$ cat config.mk
export PLATFORM = asap7
export DESIGN_NAME = regb_fifo_pkt_reader_flat
export DESIGN_NICKNAME = d
export VERILOG_FILES = /design/src/rtl/regb_fifo_pkt_reader_pkg.sv /design/src/rtl/regb_fifo_pkt_reader_if.sv /design/src/rtl/regb_out_slot.sv /design/src/rtl/regb_fifo_pkt_reader.sv /design/src/flat_wrapper.sv
export SDC_FILE = /design/constraint.sdc
export NUM_CORES = 1
export LEC_CHECK = 0
export ABC_AREA = 1
export BUFFER_PORTS_ARGS = -buffer_cell BUFx2_ASAP7_75t_R
export CORE_MARGIN = 2.5
export CORE_UTILIZATION = 55
export CORNER = BC
export DETAILED_ROUTE_END_ITERATION = 8
export GPL_ROUTABILITY_DRIVEN = 1
export PLACE_DENSITY = 0.8
export SYNTH_ARGS = -nofsm -noshare
export SYNTH_HDL_FRONTEND = slang
export SYNTH_SLANG_ARGS = --single-unit
$ cat constraint.sdc
# times in ps, capacitances in fF
create_clock -name clk -period 453 [get_ports clk]
set_clock_uncertainty 20 [all_clocks]
set_input_delay 90.6 -clock clk [delete_from_list [all_inputs] [get_ports clk]]
set_output_delay 90.6 -clock clk [all_outputs]
set_load 2 [all_outputs]
$ cat src/rtl/regb_fifo_pkt_reader_pkg.sv
// ----------------------------------------------------------------------------
// regb_fifo_pkt_reader_pkg : shared FSM encoding and width default.  Rev 1.0
// ----------------------------------------------------------------------------
`default_nettype none

package regb_fifo_pkt_reader_pkg;

  localparam int WIDTH_DEFAULT = 8;

  typedef enum logic [0:0] {
    S_HEADER  = 1'b0,
    S_PAYLOAD = 1'b1
  } state_e;

endpackage

`default_nettype wire

$ cat src/rtl/regb_fifo_pkt_reader_if.sv
// ----------------------------------------------------------------------------
// regb_fifo_pkt_reader_if : FIFO head + payload stream bundle.  Rev 1.0
// ----------------------------------------------------------------------------
`default_nettype none

interface regb_fifo_pkt_reader_if
  import regb_fifo_pkt_reader_pkg::*;
#(
  parameter int WIDTH = WIDTH_DEFAULT
) ();

  logic [WIDTH-1:0] fifo_data;
  logic             fifo_empty_n;
  logic             fifo_shift_out;
  logic [WIDTH-1:0] m_data;
  logic             m_valid;
  logic             m_ready;
  logic             m_sop;
  logic             m_eop;

  modport master (
    input  fifo_data, fifo_empty_n, m_ready,
    output fifo_shift_out, m_data, m_valid, m_sop, m_eop
  );

  modport slave (
    output fifo_data, fifo_empty_n, m_ready,
    input  fifo_shift_out, m_data, m_valid, m_sop, m_eop
  );

endinterface

`default_nettype wire

$ cat src/rtl/regb_out_slot.sv
// ----------------------------------------------------------------------------
// regb_out_slot : single-entry output register with valid/ready.  Rev 1.0
// ----------------------------------------------------------------------------
`default_nettype none

module regb_out_slot
  import regb_fifo_pkt_reader_pkg::*;
#(
  parameter int WIDTH = WIDTH_DEFAULT
) (
  input  logic             clk,
  input  logic             res,
  input  logic             load,
  input  logic [WIDTH-1:0] load_data,
  input  logic             load_sop,
  input  logic             load_eop,
  input  logic             ready,
  output logic             free,
  output logic [WIDTH-1:0] data,
  output logic             valid,
  output logic             sop,
  output logic             eop
);

  logic [WIDTH-1:0] data_q, data_d;
  logic             valid_q, valid_d;
  logic             sop_q, sop_d;
  logic             eop_q, eop_d;

  // A load in the accept cycle simply overwrites the slot: no bubble.
  always_comb begin
    data_d  = data_q;
    valid_d = valid_q;
    sop_d   = sop_q;
    eop_d   = eop_q;
    if (load) begin
      data_d  = load_data;
      valid_d = 1'b1;
      sop_d   = load_sop;
      eop_d   = load_eop;
    end else if (valid_q && ready) begin
      valid_d = 1'b0;
    end
  end

  always_ff @(posedge clk or posedge res) begin
    if (res) begin
      data_q  <= '0;
      valid_q <= 1'b0;
      sop_q   <= 1'b0;
      eop_q   <= 1'b0;
    end else begin
      data_q  <= data_d;
      valid_q <= valid_d;
      sop_q   <= sop_d;
      eop_q   <= eop_d;
    end
  end

  assign free  = ~valid_q | ready;
  assign data  = data_q;
  assign valid = valid_q;
  assign sop   = sop_q;
  assign eop   = eop_q;

endmodule

`default_nettype wire

$ cat src/rtl/regb_fifo_pkt_reader.sv
// ----------------------------------------------------------------------------
// regb_fifo_pkt_reader : strips length headers from a FIFO stream.  Rev 1.0
// ----------------------------------------------------------------------------
`default_nettype none

module regb_fifo_pkt_reader
  import regb_fifo_pkt_reader_pkg::*;
#(
  parameter int WIDTH = WIDTH_DEFAULT
) (
  input  logic                   clk,
  input  logic                   res,
  regb_fifo_pkt_reader_if.master bus,
  output logic                   busy,
  output logic                   err_zero_len,
  output logic                   pkt_done
);

  state_e           state_q, state_d;
  logic [WIDTH-1:0] rem_q, rem_d;
  logic             first_q, first_d;
  logic             err_zero_len_q, err_zero_len_d;
  logic             pkt_done_q, pkt_done_d;
  logic             pop;
  logic             payload_pop;
  logic             slot_free;
  logic             last_word;

  assign last_word = (rem_q == WIDTH'(1));

  always_comb begin
    state_d        = state_q;
    rem_d          = rem_q;
    first_d        = first_q;
    pop            = 1'b0;
    payload_pop    = 1'b0;
    err_zero_len_d = 1'b0;
    pkt_done_d     = bus.m_valid & bus.m_ready & bus.m_eop;
    case (state_q)
      S_HEADER: begin
        // Headers never touch the output slot, so a stalled eop word
        // does not block the next header pop.
        pop = bus.fifo_empty_n;
        if (pop) begin
          if (bus.fifo_data != '0) begin
            rem_d   = bus.fifo_data;
            first_d = 1'b1;
            state_d = S_PAYLOAD;
          end else begin
            err_zero_len_d = 1'b1;
          end
        end
      end
      S_PAYLOAD: begin
        pop         = bus.fifo_empty_n & slot_free;
        payload_pop = pop;
        if (pop) begin
          first_d = 1'b0;
          rem_d   = rem_q - 1'b1;
          if (last_word) begin
            state_d = S_HEADER;
          end
        end
      end
      default: state_d = S_HEADER;
    endcase
  end

  always_ff @(posedge clk or posedge res) begin
    if (res) begin
      state_q        <= S_HEADER;
      rem_q          <= '0;
      first_q        <= 1'b0;
      err_zero_len_q <= 1'b0;
      pkt_done_q     <= 1'b0;
    end else begin
      state_q        <= state_d;
      rem_q          <= rem_d;
      first_q        <= first_d;
      err_zero_len_q <= err_zero_len_d;
      pkt_done_q     <= pkt_done_d;
    end
  end

  regb_out_slot #(
    .WIDTH (WIDTH)
  ) u_slot (
    .clk       (clk),
    .res       (res),
    .load      (payload_pop),
    .load_data (bus.fifo_data),
    .load_sop  (first_q),
    .load_eop  (last_word),
    .ready     (bus.m_ready),
    .free      (slot_free),
    .data      (bus.m_data),
    .valid     (bus.m_valid),
    .sop       (bus.m_sop),
    .eop       (bus.m_eop)
  );

  assign bus.fifo_shift_out = pop & ~res;
  assign busy               = (state_q == S_PAYLOAD);
  assign err_zero_len       = err_zero_len_q;
  assign pkt_done           = pkt_done_q;

endmodule

`default_nettype wire
$ cat src/flat_wrapper.sv
// flat-port wrapper written by rule: the top's interface ports become plain ports
module regb_fifo_pkt_reader_flat import regb_fifo_pkt_reader_pkg::*;
#(
  parameter int WIDTH = WIDTH_DEFAULT
)
  (clk, res, busy, err_zero_len, pkt_done, bus_fifo_data, bus_fifo_empty_n, bus_m_ready, bus_fifo_shift_out, bus_m_data, bus_m_valid, bus_m_sop, bus_m_eop);
  regb_fifo_pkt_reader_if #(.WIDTH(WIDTH)) bus_i ();
  input  logic clk;
  input  logic res;
  output logic busy;
  output logic err_zero_len;
  output logic pkt_done;
  input wire logic [$bits(bus_i.fifo_data)-1:0] bus_fifo_data;
  input wire logic [$bits(bus_i.fifo_empty_n)-1:0] bus_fifo_empty_n;
  input wire logic [$bits(bus_i.m_ready)-1:0] bus_m_ready;
  output wire logic [$bits(bus_i.fifo_shift_out)-1:0] bus_fifo_shift_out;
  output wire logic [$bits(bus_i.m_data)-1:0] bus_m_data;
  output wire logic [$bits(bus_i.m_valid)-1:0] bus_m_valid;
  output wire logic [$bits(bus_i.m_sop)-1:0] bus_m_sop;
  output wire logic [$bits(bus_i.m_eop)-1:0] bus_m_eop;
  assign bus_i.fifo_data = bus_fifo_data;
  assign bus_i.fifo_empty_n = bus_fifo_empty_n;
  assign bus_i.m_ready = bus_m_ready;
  assign bus_fifo_shift_out = bus_i.fifo_shift_out;
  assign bus_m_data = bus_i.m_data;
  assign bus_m_valid = bus_i.m_valid;
  assign bus_m_sop = bus_i.m_sop;
  assign bus_m_eop = bus_i.m_eop;
  regb_fifo_pkt_reader #(.WIDTH(WIDTH)) u_core (.clk(clk), .res(res), .bus(bus_i), .busy(busy), .err_zero_len(err_zero_len), .pkt_done(pkt_done));
endmodule
$ cat asap7_excerpts/config.mk
# Some lines of asap7/config.mk
# The design's config.mk overrides what is set with ?=.
export DONT_USE_CELLS          = *x1p*_ASAP7* *xp*_ASAP7*
export DONT_USE_CELLS          += SDF* ICG*
export IO_PLACER_H             ?= M4
export IO_PLACER_V             ?= M5
export MIN_ROUTING_LAYER       ?= M2
export MIN_CLK_ROUTING_LAYER   ?= M4
export MAX_ROUTING_LAYER       ?= M7
$ cat asap7_excerpts/tech.lef
# Some lines of asap7/lef/asap7_tech_1x_201209.lef
LAYER M2
  TYPE ROUTING ;
  DIRECTION HORIZONTAL ;
  WIDTH 0.018 ;
  PITCH 0.045 0.036 ;
END M2
LAYER M3
  TYPE ROUTING ;
  DIRECTION VERTICAL ;
  PITCH 0.036 ;
  WIDTH 0.018 ;
END M3
LAYER M4
  TYPE ROUTING ;
  DIRECTION HORIZONTAL ;
  PITCH 0.048 ;
  WIDTH 0.024 ;
END M4
LAYER M5
  TYPE ROUTING ;
  DIRECTION VERTICAL ;
  PITCH 0.048 ;
  WIDTH 0.024 ;
END M5
LAYER M6
  TYPE ROUTING ;
  DIRECTION HORIZONTAL ;
  PITCH 0.064 ;
  WIDTH 0.032 ;
END M6
LAYER M7
  TYPE ROUTING ;
  DIRECTION VERTICAL ;
  PITCH 0.064 ;
  WIDTH 0.032 ;
  TYPE ROUTING ;
  DIRECTION VERTICAL ;
END M7
# Some lines of asap7/lef/asap7sc7p5t_28_R_1x_220121a.lef
SITE asap7sc7p5t
  CLASS CORE ;
  SIZE 0.054 BY 0.270 ;
END asap7sc7p5t
$ cat asap7_excerpts/setRC.tcl
# Some lines of asap7/setRC.tcl
# kohm/um and fF/um, for estimates until the routed wires are extracted.
set_layer_rc -layer M2 -resistance 4.62311E-02 -capacitance 1.84542E-01
set_layer_rc -layer M3 -resistance 3.63251E-02 -capacitance 1.53955E-01
set_layer_rc -layer M4 -resistance 2.03083E-02 -capacitance 1.89434E-01
set_layer_rc -layer M5 -resistance 1.93005E-02 -capacitance 1.71593E-01
set_layer_rc -layer M6 -resistance 1.18619E-02 -capacitance 1.76146E-01
set_layer_rc -layer M7 -resistance 1.25311E-02 -capacitance 1.47030E-01
set_wire_rc -signal -resistance 3.23151E-02 -capacitance 1.73323E-01
set_wire_rc -clock -resistance 5.13971E-02 -capacitance 1.44549E-01
$ cat asap7_excerpts/cells.lib
/* Parts of the Liberty data used for synthesis and timing (excerpt, values as in the source).
   Cells: for some kinds of gate, the type with the most total area after synthesis (run 1). It also
   covers part of the worst setup path after synthesis (run 1). Some of that path's arcs have their
   delay table, with only the index points near the path's slews and loads. Where several tables fit
   an arc's edges, the slowest sets its delay; tables that set no delay on this path are left out.
   The other tables are samples, cut to their first index points. Units and nominal conditions, the
   same in each file, are given once. Other cells, attributes and tables are omitted. */
/* asap7/lib/NLDM/asap7sc7p5t_INVBUF_RVT_FF_nldm_220122.lib.gz */
library (asap7sc7p5t_INVBUF_RVT_FF_nldm_211120) {
  delay_model : table_lookup;
  capacitive_load_unit (1,ff);
  leakage_power_unit : "1pW";
  time_unit : "1ps";
  voltage_unit : "1V";
  nom_temperature : 0;
  nom_voltage : 0.77;
  operating_conditions (PVT_0P77V_0C) {
    process : 1;
    temperature : 0;
    voltage : 0.77;
  }
  lu_table_template (delay_template_7x7_x1) {
    variable_1 : input_net_transition;
    variable_2 : total_output_net_capacitance;
  }
  cell (INVx1_ASAP7_75t_R) {
    area : 0.04374;
    pin (Y) {
      direction : output;
      function : "!A";
      timing () {
        related_pin : "A";
        timing_sense : negative_unate;
        timing_type : combinational;
        cell_rise (delay_template_7x7_x1) {
          index_1 ("5, 10");
          index_2 ("11.52, 23.04");
          values ( \
            "33.611, 63.8098", \
            "35.2695, 65.3812" \
          );
        }
      }
    }
    pin (A) {
      direction : input;
      capacitance : 0.683716;
    }
  }
}
/* asap7/lib/NLDM/asap7sc7p5t_OA_RVT_FF_nldm_211120.lib.gz */
library (asap7sc7p5t_OA_RVT_FF_nldm_211120) {
  lu_table_template (delay_template_7x7_x1) {
    variable_1 : input_net_transition;
    variable_2 : total_output_net_capacitance;
  }
  cell (OA21x2_ASAP7_75t_R) {
    area : 0.10206;
    pin (Y) {
      direction : output;
      function : "(A1 * B) + (A2 * B)";
      timing () {
        related_pin : "B";
        timing_sense : positive_unate;
        timing_type : combinational;
        when : "(A1 * !A2)";
        cell_rise (delay_template_7x7_x1) {
          index_1 ("80, 160");
          index_2 ("1.44, 2.88");
          values ( \
            "25.7161, 28.3808", \
            "31.0501, 33.8855" \
          );
        }
      }
    }
    pin (A1) {
      direction : input;
      capacitance : 0.618357;
    }
    pin (A2) {
      direction : input;
      capacitance : 0.64849;
    }
    pin (B) {
      direction : input;
      capacitance : 0.636321;
    }
  }
  cell (OAI21x1_ASAP7_75t_R) {
    area : 0.11664;
    leakage_power () {
      value : 91.5746;
    }
    pin (Y) {
      direction : output;
      function : "(!A1 * !A2) + (!B)";
    }
    pin (A1) {
      direction : input;
      capacitance : 1.23921;
    }
    pin (A2) {
      direction : input;
      capacitance : 1.07892;
    }
    pin (B) {
      direction : input;
      capacitance : 1.37889;
    }
  }
}
/* asap7/lib/NLDM/asap7sc7p5t_SIMPLE_RVT_FF_nldm_211120.lib.gz */
library (asap7sc7p5t_SIMPLE_RVT_FF_nldm_250407) {
  cell (NAND2x1_ASAP7_75t_R) {
    area : 0.08748;
    cell_leakage_power : 73.0228;
    leakage_power () {
      value : 73.0228;
    }
    pin (Y) {
      direction : output;
      function : "(!A) + (!B)";
    }
    pin (A) {
      direction : input;
      capacitance : 1.07898;
    }
    pin (B) {
      direction : input;
      capacitance : 1.08055;
    }
  }
}
/* asap7/lib/NLDM/asap7sc7p5t_SEQ_RVT_FF_nldm_220123.lib */
library (asap7sc7p5t_SEQ_RVT_FF_nldm_220123) {
  power_lut_template (passive_power_template_7x1) {
    variable_1 : input_transition_time;
  }
  cell (DFFASRHQNx1_ASAP7_75t_R) {
    area : 0.37908;
    leakage_power () {
      value : 190.671;
    }
    pin (QN) {
      direction : output;
      function : "IQN";
    }
    pin (CLK) {
      direction : input;
      capacitance : 0.503152;
      internal_power () {
        when : "(!D * !RESETN * !SETN * !QN)";
        rise_power (passive_power_template_7x1) {
          index_1 ("5, 10");
          values ( \
            "0.3345, 0.32966" \
          );
        }
      }
    }
    pin (D) {
      direction : input;
      capacitance : 0.623429;
    }
    pin (RESETN) {
      direction : input;
      capacitance : 0.802909;
    }
    pin (SETN) {
      direction : input;
      capacitance : 1.16446;
    }
    ff (IQN,IQNN) {
      clear : "!SETN";
      clocked_on : "CLK";
      next_state : "!D";
      preset : "!RESETN";
    }
  }
}
After elaboration in Yosys (flattened, before gate mapping)
Cells that the tools add are included.

Register bits after elaboration: 23. Input bits: 12. Output and inout bits: 15. Word-level logic and storage cells: 46.

$add $sub $neg: 1. Eq/ne operators: 4. Multiplexer cells: 20. Bitwise operators: 8. Reductions and logical operators: 4.

Operators with widths (number): 8-bit two-way mux (3); 8-bit case mux with 2 select lines (1); 1-bit two-way mux (13); 8-bit by 1-bit == test with 1-bit output (second input constant) (1); 8-bit nonzero test (1); 8-bit by 1-bit subtractor with 8-bit output (second input constant) (1); 1-bit case mux with 2 select lines (3); 1-bit bitwise AND (4); 2-bit inequality test (second input constant) (2); 1-bit NOT (3); 3-bit AND reduction (1); 2-bit by 1-bit inequality test with 1-bit output (second input constant) (1); 2-bit nonzero test (1); 1-bit logical AND (1); 1-bit bitwise OR (1).

Longest topological paths before layout
Gate-level depths: netlist (run 1).

Word-level depth: 5. Mapped depth: 7. Depth with buffers taken out: 6.

By module
From an unflattened synthesis (run 1), not the netlist that was laid out.

Cell total of the unflattened synthesis: 164. Area total of the unflattened synthesis: 21.578 sq um.

Modules (own cells, without submodules): regb_fifo_pkt_reader (instances 1, cells an instance 115, area an instance 14.318 sq um, seq. area each 4.549 sq um); regb_out_slot (instances 1, cells an instance 49, area an instance 7.261 sq um, seq. area each 4.170 sq um).

Worst setup path before layout (run 1)
Ideal clock, no wire load.

Path type: input to output. Start: input port res. End: output port bus_fifo_shift_out. Arrival time: 171.6 ps. Data required time: 342.4 ps. Path slack: 170.8 ps. Cell stages on the path: 2. Buffers on the path: 0. Cell sequence: INVx1 OA21x2.

Longest elaborated chain between the ends: 2.

Ends and longest elaborated chain: start, declared (RTL line flat_wrapper.sv:9) `input logic res;`; 1-bit NOT (RTL line regb_fifo_pkt_reader.sv:102) `assign bus.fifo_shift_out = pop & ~res;`; 1-bit bitwise AND (RTL line regb_fifo_pkt_reader.sv:102); end, declared (RTL line flat_wrapper.sv:16) `output wire logic [$bits(bus_i.fifo_shift_out)-1:0] bus_fifo_shift_out;`.

No other way between the ends.

Worst setup path in the final report (run 1)
Start: register u_core.state_q, in the netlist u_core.busy. End: output port busy.

RTL lines: start, declared (RTL line regb_fifo_pkt_reader.sv:19) `state_e state_q, state_d;`; start signal, assigned (RTL line regb_fifo_pkt_reader.sv:77) `state_q <= state_d;`; end, declared (RTL line flat_wrapper.sv:10) `output logic busy;`.

No word-level cell between the ends.

Use of the excerpt's cells after synthesis (run 1)
Cells by type: DFFASRHQNx1 (number 23, total area 8.719 sq um); NAND2x1 (number 16, total area 1.400 sq um); OAI21x1 (number 12, total area 1.400 sq um); INVx1 (number 30, total area 1.312 sq um); OA21x2 (number 3, total area 0.306 sq um); other types (18) (number 65, total area 6.751 sq um); all cells (number 149, total area 19.887 sq um).

Worst setup path after synthesis (run 1), arc by arc
Ideal clock, no wire load.

Path type: input to output. Arrival at the input port: 90.6 ps.

Arcs: INVx1 (pins A->Y, transitions fall->rise, slew at the input 0.0 ps, fanout 24, load capacitance 19.10 fF, cell delay 51.9 ps, output arrival 142.5 ps); OA21x2 (pins B->Y, transitions rise->rise, slew at the input 114.5 ps, fanout 1, load capacitance 2.00 fF, cell delay 29.1 ps, output arrival 171.6 ps).

Arrival time: 171.6 ps. Data required time: 342.4 ps. Path slack: 170.8 ps.

==> results by group, run 1 <==
Outcome
  • Status: completed

Setup path
  • CP endpoint kind: primary output
  • Worst Setup Start Kind: flop
  • Crit-path max cell delay: 79 ps
  • Setup CP Type: flop to primary output
  • Critical path's top delay family: buffers and inverters
  • WP data arrival: 207 ps
  • CP required: 342 ps
  • Buffers & Inverters on Critical Path: 2
  • Crit path max fanout: 13
  • CP Cell Sequence: INVx1, BUFx2
  • Slowest cell on the critical path: DFFASRHQNx1

Timing
  • RSZ-0062 raised after global routing: no
  • Final Cycle Share: 70.1%
  • Slew of the pin with the lowest slew margin: 91.3 ps
  • Setup violators final: 0
  • Worst setup margin: 135 ps
  • Final hold slack: 21.4 ps
  • Post-route setup TNS: 0 ps
  • Final min period: 318 ps
  • Peak Freq: 3150 MHz
  • Max transition margin: 71.5%
  • Slew Viols, Final: 0
  • Hold Violations, Final: 0

Global routing
  • Total grt overflow: 0
  • M3 usage: 8.33%
  • Busiest grt layer: M3
  • Grt M2 use: 8.28%
  • Number of global-route vias before repair: 1,335
  • M4 usage: 1.58%
  • First-pass GRT wire length: 640 um
  • Total GRT Usage: 4.05%
  • Largest net degree at the start of global routing: 25

Placement
  • HPWL Detailed: 320 um
  • DP Worst Slack: 166 ps
  • PortBufs: 26
  • Routability cong.: 0.480

Clock network
  • Root Buffer: BUFx2
  • TritonCTS Buffers: 3
  • Clock Pin Slew Worst Setup and Hold Paths: 27 ps
  • PostCTS Resize Cnt: 0
  • Sink Count: 23
  • H-Tree Depth: 1
  • Clock Path Buffers: 2
  • Post-CTS setup buffer count: 0
  • CTS tree: built
  • Later-pin clock latency in the skew report: 36 ps
  • CTS Hold Bufs: 0

Drt
  • WL/cell: 1.63 um
  • Initial DRC count: 13
  • Post-DRT Antenna Nets: 0
  • Detailed-route vias per instance: 5.75
  • Vias: 1,379
  • DRC errors left: 0
  • Final wirelength: 390 um
  • DR pass1 iterations: 2

Layout
  • Commonest non-fill, non-tap cells in the layout: 30 x INVx1, 30 x BUFx2, 23 x DFFASRHQNx1, 23 x TIEHIx1, 16 x NAND2x1
  • Final-layout fill cell count: 189
  • P&R area growth vs syn: 20.6%
  • Share of cells above drive strength 1: 24.2%
  • N_diodes: 0
  • Layout Nets: 211

Floorplanning
  • Starting Density: 59.0%
  • Rows: 21
  • Die span in x: 11.0 um
  • I/O Pins: 27
  • Core area: 33.7 um2
  • Die span in y: 11.0 um
  • DIE AREA: 121 um2

Logic synthesis
  • Area leader, netlist: DFFASRHQNx1
  • Count of cell types in the netlist: 23
  • Post-synthesis average cell area: 0.133 um2
  • Post-synth ARST share: 100%
  • Flops & latches, synth: 23
  • Synth top area share: 43.8%
  • Sequential fraction of the synthesis area: 43.8%
  • Synth area leaders: DFFASRHQNx1 44%, NAND2x1 7.0%, OAI21x1 7.0%
  • Cell count after synthesis: 149
  • Most used DFF post-synth: DFFASRHQNx1
  • Post-synthesis cell area: 19.9 um2
  • Ys Warns: 1

Power
  • VDD IR max: 3440 uV
  • Lkg Pwr: 10.8 nW
  • Power per cell area: 15,800 nW/um2

Flow run
  • Max cap viols: 0

Worst hold path
  • Worst Hold Class: flop to flop
[synth_stat cells (all sizes together) (2+ instances only)]
cell / number
INV: 30
DFFASRHQN: 23
NAND2: 17
NOR2: 17
AO21: 13
OAI21: 12
AOI21: 9
AND3: 6
BUF: 5
AND2: 4
OA21: 3
NAND3: 2
XOR2: 2
[sequential cells by signal, indices dropped and copies added (netlist names)]
signal / cells
u_core.u_slot.valid: 1
u_core.u_slot.sop: 1
u_core.u_slot.data: 8
u_core.busy: 1
u_core.err_zero_len: 1
u_core.u_slot.eop: 1
u_core.rem_q: 8
u_core.pkt_done: 1
u_core.first_q: 1
[metal layers]
layer	vias up	routed length, um
M1	539	-
M2	746	135
M3	75	201
M4	19	35
M5	0	18
M6	0	0
M7	-	0
[worst paths after layout]
check | startpoint | endpoint | slack, ps | cells after the start
max | u_core.busy$_DFF_PP0_ | busy | 135 | 2
max reg2reg | u_core.busy$_DFF_PP0_ | u_core.rem_q[6]$_DFFE_PP0P_ | 173 | 5
max in group asynchronous | res | u_core.first_q$_DFFE_PP0P_ | 346 | 3
min in group asynchronous | res | u_core.u_slot.data[4]$_DFFE_PP0P_ | 52 | 3
min reg2reg | u_core.first_q$_DFFE_PP0P_ | u_core.first_q$_DFFE_PP0P_ | 21 | 1
min | u_core.first_q$_DFFE_PP0P_ | u_core.first_q$_DFFE_PP0P_ | 21 | 1
[kinds of logic (layout without fill, tap and decap cells)]
group	after synthesis	after routing	synth area share (%)
simple gates	49	49	24.3
compound gates	39	39	21.2
buf+inv	35	62	8.87
flops	23	23	43.8
xor+xnor	2	2	1.61
other cells	1	23	0.220
[cell type report]
| cell class | instances | area (um2) | area share [%] |
|---|---|---|---|
| multi-input cells | 90 | 9.36 | 39.0 |
| flip-flops and latches | 23 | 8.72 | 36.4 |
| repair buffers | 28 | 2.07 | 8.63 |
| inverters | 30 | 1.31 | 5.47 |
| well taps | 42 | 1.22 | 5.11 |
| tie cells | 23 | 1.01 | 4.19 |
| clock buffers | 4 | 0.292 | 1.22 |
[power by group]
part / internal [mW] / switching [mW]
Sequential: 0.108 / 0.0304
Combinational: 0.0862 / 0.120
Clock: 0.0119 / 0.0227
Total: 0.206 / 0.173
[per-stage QoR]
step / power, mW / instances / utilization [%] / cell area (um2)
finish: 0.379 / 240 / 71.2 / 24.0
global route: 0.394 / 240 / 71.2 / 24.0
CTS: 0.382 / 240 / 71.2 / 24.0
detailed placement: 0.348 / 236 / 70.3 / 23.7
global placement: 0.344 / 236 / 70.3 / 23.7
floorplan: 0.316 / 171 / - / 20.8
Note: power is estimated with default switching activity, not from simulation.
==> inputs of run 2 (changes only) <==
- CORE_UTILIZATION: 55 -> 50
- PLACE_DENSITY: 0.8 -> 0.76
- clock period: 453 -> 290 ps (I/O delays scaled with it)
==> run 2 against run 1 <==
  * Via count grew 0.73%
  * Clock power grew 120%
  * Sequential power grew 51%
  * Register-to-register slack lost 93 ps
  * Global-route usage shrank 0.21 points
  * Wire length grew 1.5%
  * Critical path type unchanged
==> results by group, run 2 (synthesized netlist as in run 1, its figures left out) <==
Floorplanning
  • Starting Density: 53.4% (-5.6 points)
  • Core area: 37.2 um2 (+10%)
  • Die span in x: 11.3 um (+2.7%)
  • Rows: 22 (+4.8%)
  • Die span in y: 11.3 um (+2.7%)
  • I/O Pins: 27 (unchanged)
  • DIE AREA: 128 um2 (+5.4%)

Setup path
  • Crit path max fanout: 8 (-5)
  • Worst Setup Start Kind: flop
  • WP data arrival: 153 ps (-54 ps)
  • CP endpoint kind: primary output
  • Setup CP Type: flop to primary output
  • CP required: 212 ps (-130 ps)

Placement
  • PortBufs: 26 (unchanged)
  • HPWL Detailed: 319 um (-0.13%)
  • Routability cong.: 0.508 (+5.9%)
  • DP Worst Slack: 52.9 ps (-113 ps)

Timing
  • Final hold slack: 6.20 ps (-15.2 ps)
  • Final min period: 231 ps
  • Worst setup margin: 59.0 ps (-76.5 ps)
  • Peak Freq: 4330 MHz
  • Max transition margin: 79.0% (+7.6 points)
  • Final Cycle Share: 79.7%
  • Post-route setup TNS: 0 ps (unchanged)
  • Setup violators final: 0 (unchanged)
  • RSZ-0062 raised after global routing: no
  • Slew Viols, Final: 0 (unchanged)
  • Hold Violations, Final: 0 (unchanged)
  • Slew of the pin with the lowest slew margin: 67.1 ps (-24.2 ps)

Drt
  • DR pass1 iterations: 3 (+1)
  • Initial DRC count: 53 (+40)
  • Final wirelength: 396 um (+1.5%)
  • WL/cell: 1.62 um (-0.13%)
  • DRC errors left: 0 (unchanged)
  • Vias: 1,389 (+0.73%)
  • Post-DRT Antenna Nets: 0 (unchanged)
  • Detailed-route vias per instance: 5.69 (-0.93%)

Clock network
  • Sink Count: 23 (unchanged)
  • Later-pin clock latency in the skew report: 36 ps (about the same)
  • Root Buffer: BUFx2
  • CTS Hold Bufs: 0 (unchanged)
  • TritonCTS Buffers: 3 (unchanged)
  • Clock Pin Slew Worst Setup and Hold Paths: 30 ps (+3 ps)
  • CTS tree: built
  • PostCTS Resize Cnt: 0 (unchanged)
  • H-Tree Depth: 1 (unchanged)
  • Clock Path Buffers: 2 (unchanged)
  • Post-CTS setup buffer count: 0 (unchanged)

Global routing
  • First-pass GRT wire length: 630 um (-1.6%)
  • Largest net degree at the start of global routing: 24 (-4.0%)
  • Total grt overflow: 0 (unchanged)
  • Total GRT Usage: 3.84% (-0.21 points)
  • Number of global-route vias before repair: 1,268 (-5.0%)

Layout
  • Most common cell after layout, fill and taps aside: INVx1
  • Layout Nets: 213 (+0.95%)
  • Share of cells above drive strength 1: 25.0% (+0.76 points)
  • Fin util: 65.5% (-5.7 points)
  • Commonest non-fill, non-tap cells in the layout: 30 x INVx1, 29 x BUFx2, 23 x DFFASRHQNx1, 23 x TIEHIx1, 16 x NAND2x1
  • N_diodes: 0 (unchanged)
  • P&R area growth vs syn: 22.6%
  • Final-layout fill cell count: 201 (+6.3%)

Power
  • Lkg Pwr: 11.2 nW (+3.9%)
  • Power per cell area: 25,300 nW/um2 (+60%)
  • VDD IR max: 6260 uV (+82%)

Worst hold path
  • Worst Hold Class: input port to flop

Flow run
  • Max cap viols: 0 (unchanged)

Outcome
  • Status: completed
==> run 2: cell types whose count changed in the layout (fill, tap and decap cells not counted), sizes merged <==
cell | before | now
BUF | 32 | 34
==> run 2: layout make-up <==
| type | count | area, um2 | share of cell area (%) |
|---|---|---|---|
| Multi-Input combinational cell | 90 | 9.36 | 38.4 |
| Sequential cell | 23 | 8.72 | 35.8 |
| Timing Repair Buffer | 30 | 2.25 | 9.21 |
| Inverter | 30 | 1.31 | 5.38 |
| Tap cell | 44 | 1.28 | 5.26 |
| Tie cell | 23 | 1.01 | 4.13 |
| Clock buffer | 4 | 0.452 | 1.85 |
==> run 2: critical path, cell delays in order (launching register included) <==
cell	delay, ps
DFFASRHQNx1	52
OA21x2	30
OA21x2	20
BUFx2	15
==> run 2: per-layer routing <==
metal	global-route usage [%]	wire length, um	vias up
M7	0	0	-
M6	0	0	0
M5	1.83	28	0
M4	1.88	43	19
M3	7.23	186	75
M2	7.91	138	752
M1	-	-	543
==> run 2: per-stage QoR <==
step	cells	instance area [um2]	power (mW)
final	244	24.4	0.617
after global routing	244	24.4	0.642
after detailed placement	240	23.9	0.548
after CTS	244	24.4	0.622
after global placement	240	23.9	0.543
after floorplan	171	20.8	0.494
==> run 2: final timing paths <==
path	start	to	slack, ps	cells past startpoint
min reg2reg	u_core.first_q$_DFFE_PP0P_	u_core.first_q$_DFFE_PP0P_	21	1
max	u_core.u_slot.valid$_DFFE_PP0P_	bus_fifo_shift_out	59	3
min	bus_m_ready	u_core.u_slot.valid$_DFFE_PP0P_	6	2
max reg2reg	u_core.busy$_DFF_PP0_	u_core.rem_q[4]$_DFFE_PP0P_	80	5
max in group asynchronous	res	u_core.u_slot.data[7]$_DFFE_PP0P_	209	3
min in group asynchronous	res	u_core.u_slot.data[3]$_DFFE_PP0P_	20	3
==> run 2: power breakdown <==
group          internal (mW)  switching, mW
clock                 0.0376         0.0383
sequential             0.169         0.0397
combinational          0.138          0.195
total                  0.344          0.273
==> inputs of run 3 (changes only) <==
- CORE_UTILIZATION: 50 -> 55
- PLACE_DENSITY: 0.76 -> 0.8
- clock period: 290 -> 240 ps (I/O delays scaled with it)
==> run 3 against run 2 <==
  * Wire length down 5.3%
  * Power is 21% higher
  * Non-clock buffer count rose by 2
  * Final cell count did not move
  * Sequential share of layout area shrank 0.15 points
  * Global-route usage about the same
  * Clock-buffer cell count unchanged
  * Critical path type unchanged
  * Combinational power grew 21%
  * Register-to-register slack got worse by 42 ps
  * Worst setup slack worse by 40 ps
  * Die area is 5.1% lower
  * Cell area rose by 0.42%
  * Critical endpoint unchanged
==> results by group, run 3 (synthesized netlist as in run 1, its figures left out) <==
Drt
  • Initial DRC count: 20 (-62%)
  • DRC errors left: 0 (unchanged)
  • Routed length on M4: 36 um (-16%)
  • Post-DRT Antenna Nets: 0 (unchanged)
  • M3 Routed Length: 182 um (-2.2%)
  • Wire length on M2: 138 um (unchanged)
  • Vias: 1,391 (+0.14%)
  • WL/cell: 1.54 um (-5.3%)
  • Final wirelength: 375 um (-5.3%)
  • Detailed-route vias per instance: 5.70 (+0.14%)
  • DR pass1 iterations: 2 (-1)

Clock network
  • Root Buffer: BUFx2
  • CTS tree: built
  • Post-CTS setup buffer count: 0 (unchanged)
  • PostCTS Resize Cnt: 0 (unchanged)
  • H-Tree Depth: 1 (unchanged)
  • Clock Pin Slew Worst Setup and Hold Paths: 30 ps (about the same)
  • TritonCTS Buffers: 3 (unchanged)
  • Later-pin clock latency in the skew report: 37 ps (about the same)
  • CTS Hold Bufs: 1 (+1)
  • Clock Path Buffers: 2 (unchanged)
  • Sink Count: 23 (unchanged)

Timing
  • Slew Viols, Final: 0 (unchanged)
  • Final min period: 221 ps
  • Peak Freq: 4520 MHz
  • Final Cycle Share: 92.1%
  • Slew of the pin with the lowest slew margin: 67.5 ps (+0.412 ps)
  • Hold Violations, Final: 0 (unchanged)
  • Max transition margin: 78.9% (-0.13 points)
  • Final hold slack: 6.97 ps (+0.769 ps)
  • Post-route setup TNS: 0 ps (unchanged)
  • Setup violators final: 0 (unchanged)
  • RSZ-0062 raised after global routing: no

Power
  • Flop pwr share: 33.7% (about the same)
  • Psw: 328 uW (+20%)
  • Internal power: 417 uW (+21%)
  • Clock network power share: 12.2% (about the same)
  • Sw Share: 44.0% (-0.20 points)
  • Combinational Power Share: 54.1% (+0.2 points)
  • Lkg Pwr: 11.4 nW (+1.7%)
  • Power per cell area: 30,500 nW/um2 (+20%)
  • VDD IR max: 7560 uV (+21%)

Placement
  • Routability cong.: 0.479 (-5.6%)
  • PortBufs: 26 (unchanged)
  • HPWL Detailed: 314 um (-1.6%)

Setup path
  • CP endpoint kind: primary output
  • Setup CP Type: flop to primary output
  • WP data arrival: 153 ps (about the same)
  • Worst Setup Start Kind: flop
  • Crit path max fanout: 8 (unchanged)
  • CP required: 172 ps (-40 ps)

Global routing
  • Number of global-route vias before repair: 1,277 (+0.71%)
  • First-pass GRT wire length: 609 um (-3.3%)
  • Total grt overflow: 0 (unchanged)
  • Total GRT Usage: 3.86% (+0.024 points)
  • Largest net degree at the start of global routing: 24 (unchanged)

Floorplanning
  • DIE AREA: 121 um2 (-5.1%)
  • Core area: 33.7 um2 (-9.5%)
  • Die span in y: 11.0 um (-2.6%)
  • I/O Pins: 27 (unchanged)
  • Rows: 21 (-4.5%)
  • Die span in x: 11.0 um (-2.6%)
  • Starting Density: 59.0% (+5.6 points)

Layout
  • Commonest non-fill, non-tap cells in the layout: 30 x INVx1, 30 x BUFx2, 23 x DFFASRHQNx1, 23 x TIEHIx1, 16 x NAND2x1
  • P&R area growth vs syn: 23.1%
  • N_diodes: 0 (unchanged)
  • Layout Nets: 215 (+0.94%)
  • Share of cells above drive strength 1: 25.7% (+0.74 points)

Worst hold path
  • Worst Hold Class: input port to flop

Outcome
  • Status: completed

Flow run
  • Max cap viols: 0 (unchanged)
-- run 3: cell types whose count changed in the layout (fill, tap and decap cells not counted) --
cell,change
BUFx2,+1
BUFx3,+1
-- run 3: critical path, stage by stage (launching register included) --
cell	delay, ps
DFFASRHQNx1	53
OA21x2	29
OA21x2	19
BUFx2	15
-- run 3: power by group through the flow --
stage / combinational, mW / clock, mW / sequential, mW
CTS: 0.407 / 0.0920 / 0.251
detailed placement: 0.406 / 0 / 0.256
global placement: 0.401 / 0 / 0.254
floorplan: 0.346 / 0 / 0.251
finish: 0.403 / 0.0911 / 0.251
global route: 0.423 / 0.0963 / 0.255
-- run 3: cell type report --
cell class | count | area [um2]
Clock buffer | 4 | 0.452
Tap cell | 42 | 1.22
Fill cell | 187 | 9.20
Inverter | 30 | 1.31
Sequential cell | 23 | 8.72
Timing Repair Buffer | 32 | 2.41
Multi-Input combinational cell | 90 | 9.36
Tie cell | 23 | 1.01
-- run 3: final timing paths --
| path | from | end | slack (ps) | depth (start not counted) |
|---|---|---|---|---|
| max | u_core.u_slot.valid$_DFFE_PP0P_ | bus_fifo_shift_out | 19 | 3 |
| min | bus_m_ready | u_core.u_slot.valid$_DFFE_PP0P_ | 7 | 3 |
| max reg2reg | u_core.u_slot.valid$_DFFE_PP0P_ | u_core.rem_q[6]$_DFFE_PP0P_ | 38 | 5 |
| min reg2reg | u_core.first_q$_DFFE_PP0P_ | u_core.first_q$_DFFE_PP0P_ | 21 | 1 |
| max in group asynchronous | res | u_core.rem_q[2]$_DFFE_PP0P_ | 172 | 3 |
| min in group asynchronous | res | u_core.u_slot.data[3]$_DFFE_PP0P_ | 11 | 3 |
-- run 3: stage by stage --
step           utilization, %  instance area, um2  instances  setup WS [ps]  power, mW
2_1_floorplan               -                20.8        171           43.0      0.597
3_3_place_gp             71.1                24.0        239           32.4      0.655
3_5_place_dp             71.1                24.0        239           31.6      0.662
4_1_cts                  72.7                24.5        244           19.2      0.751
5_1_grt                  72.7                24.5        244           13.1      0.774
6_report                 72.7                24.5        244           18.9      0.746
-- run 3: layer usage --
| layer | track usage (%) | vias up | share of wire, % |
|---|---|---|---|
| M2 | 8.06 | 736 | 37 |
| M6 | 0 | 0 | 0 |
| M1 | - | 547 | - |
| M3 | 7.83 | 88 | 49 |
| M4 | 1.51 | 20 | 9.6 |
| M5 | 1.34 | 0 | 4.5 |
| M7 | 0 | - | 0 |
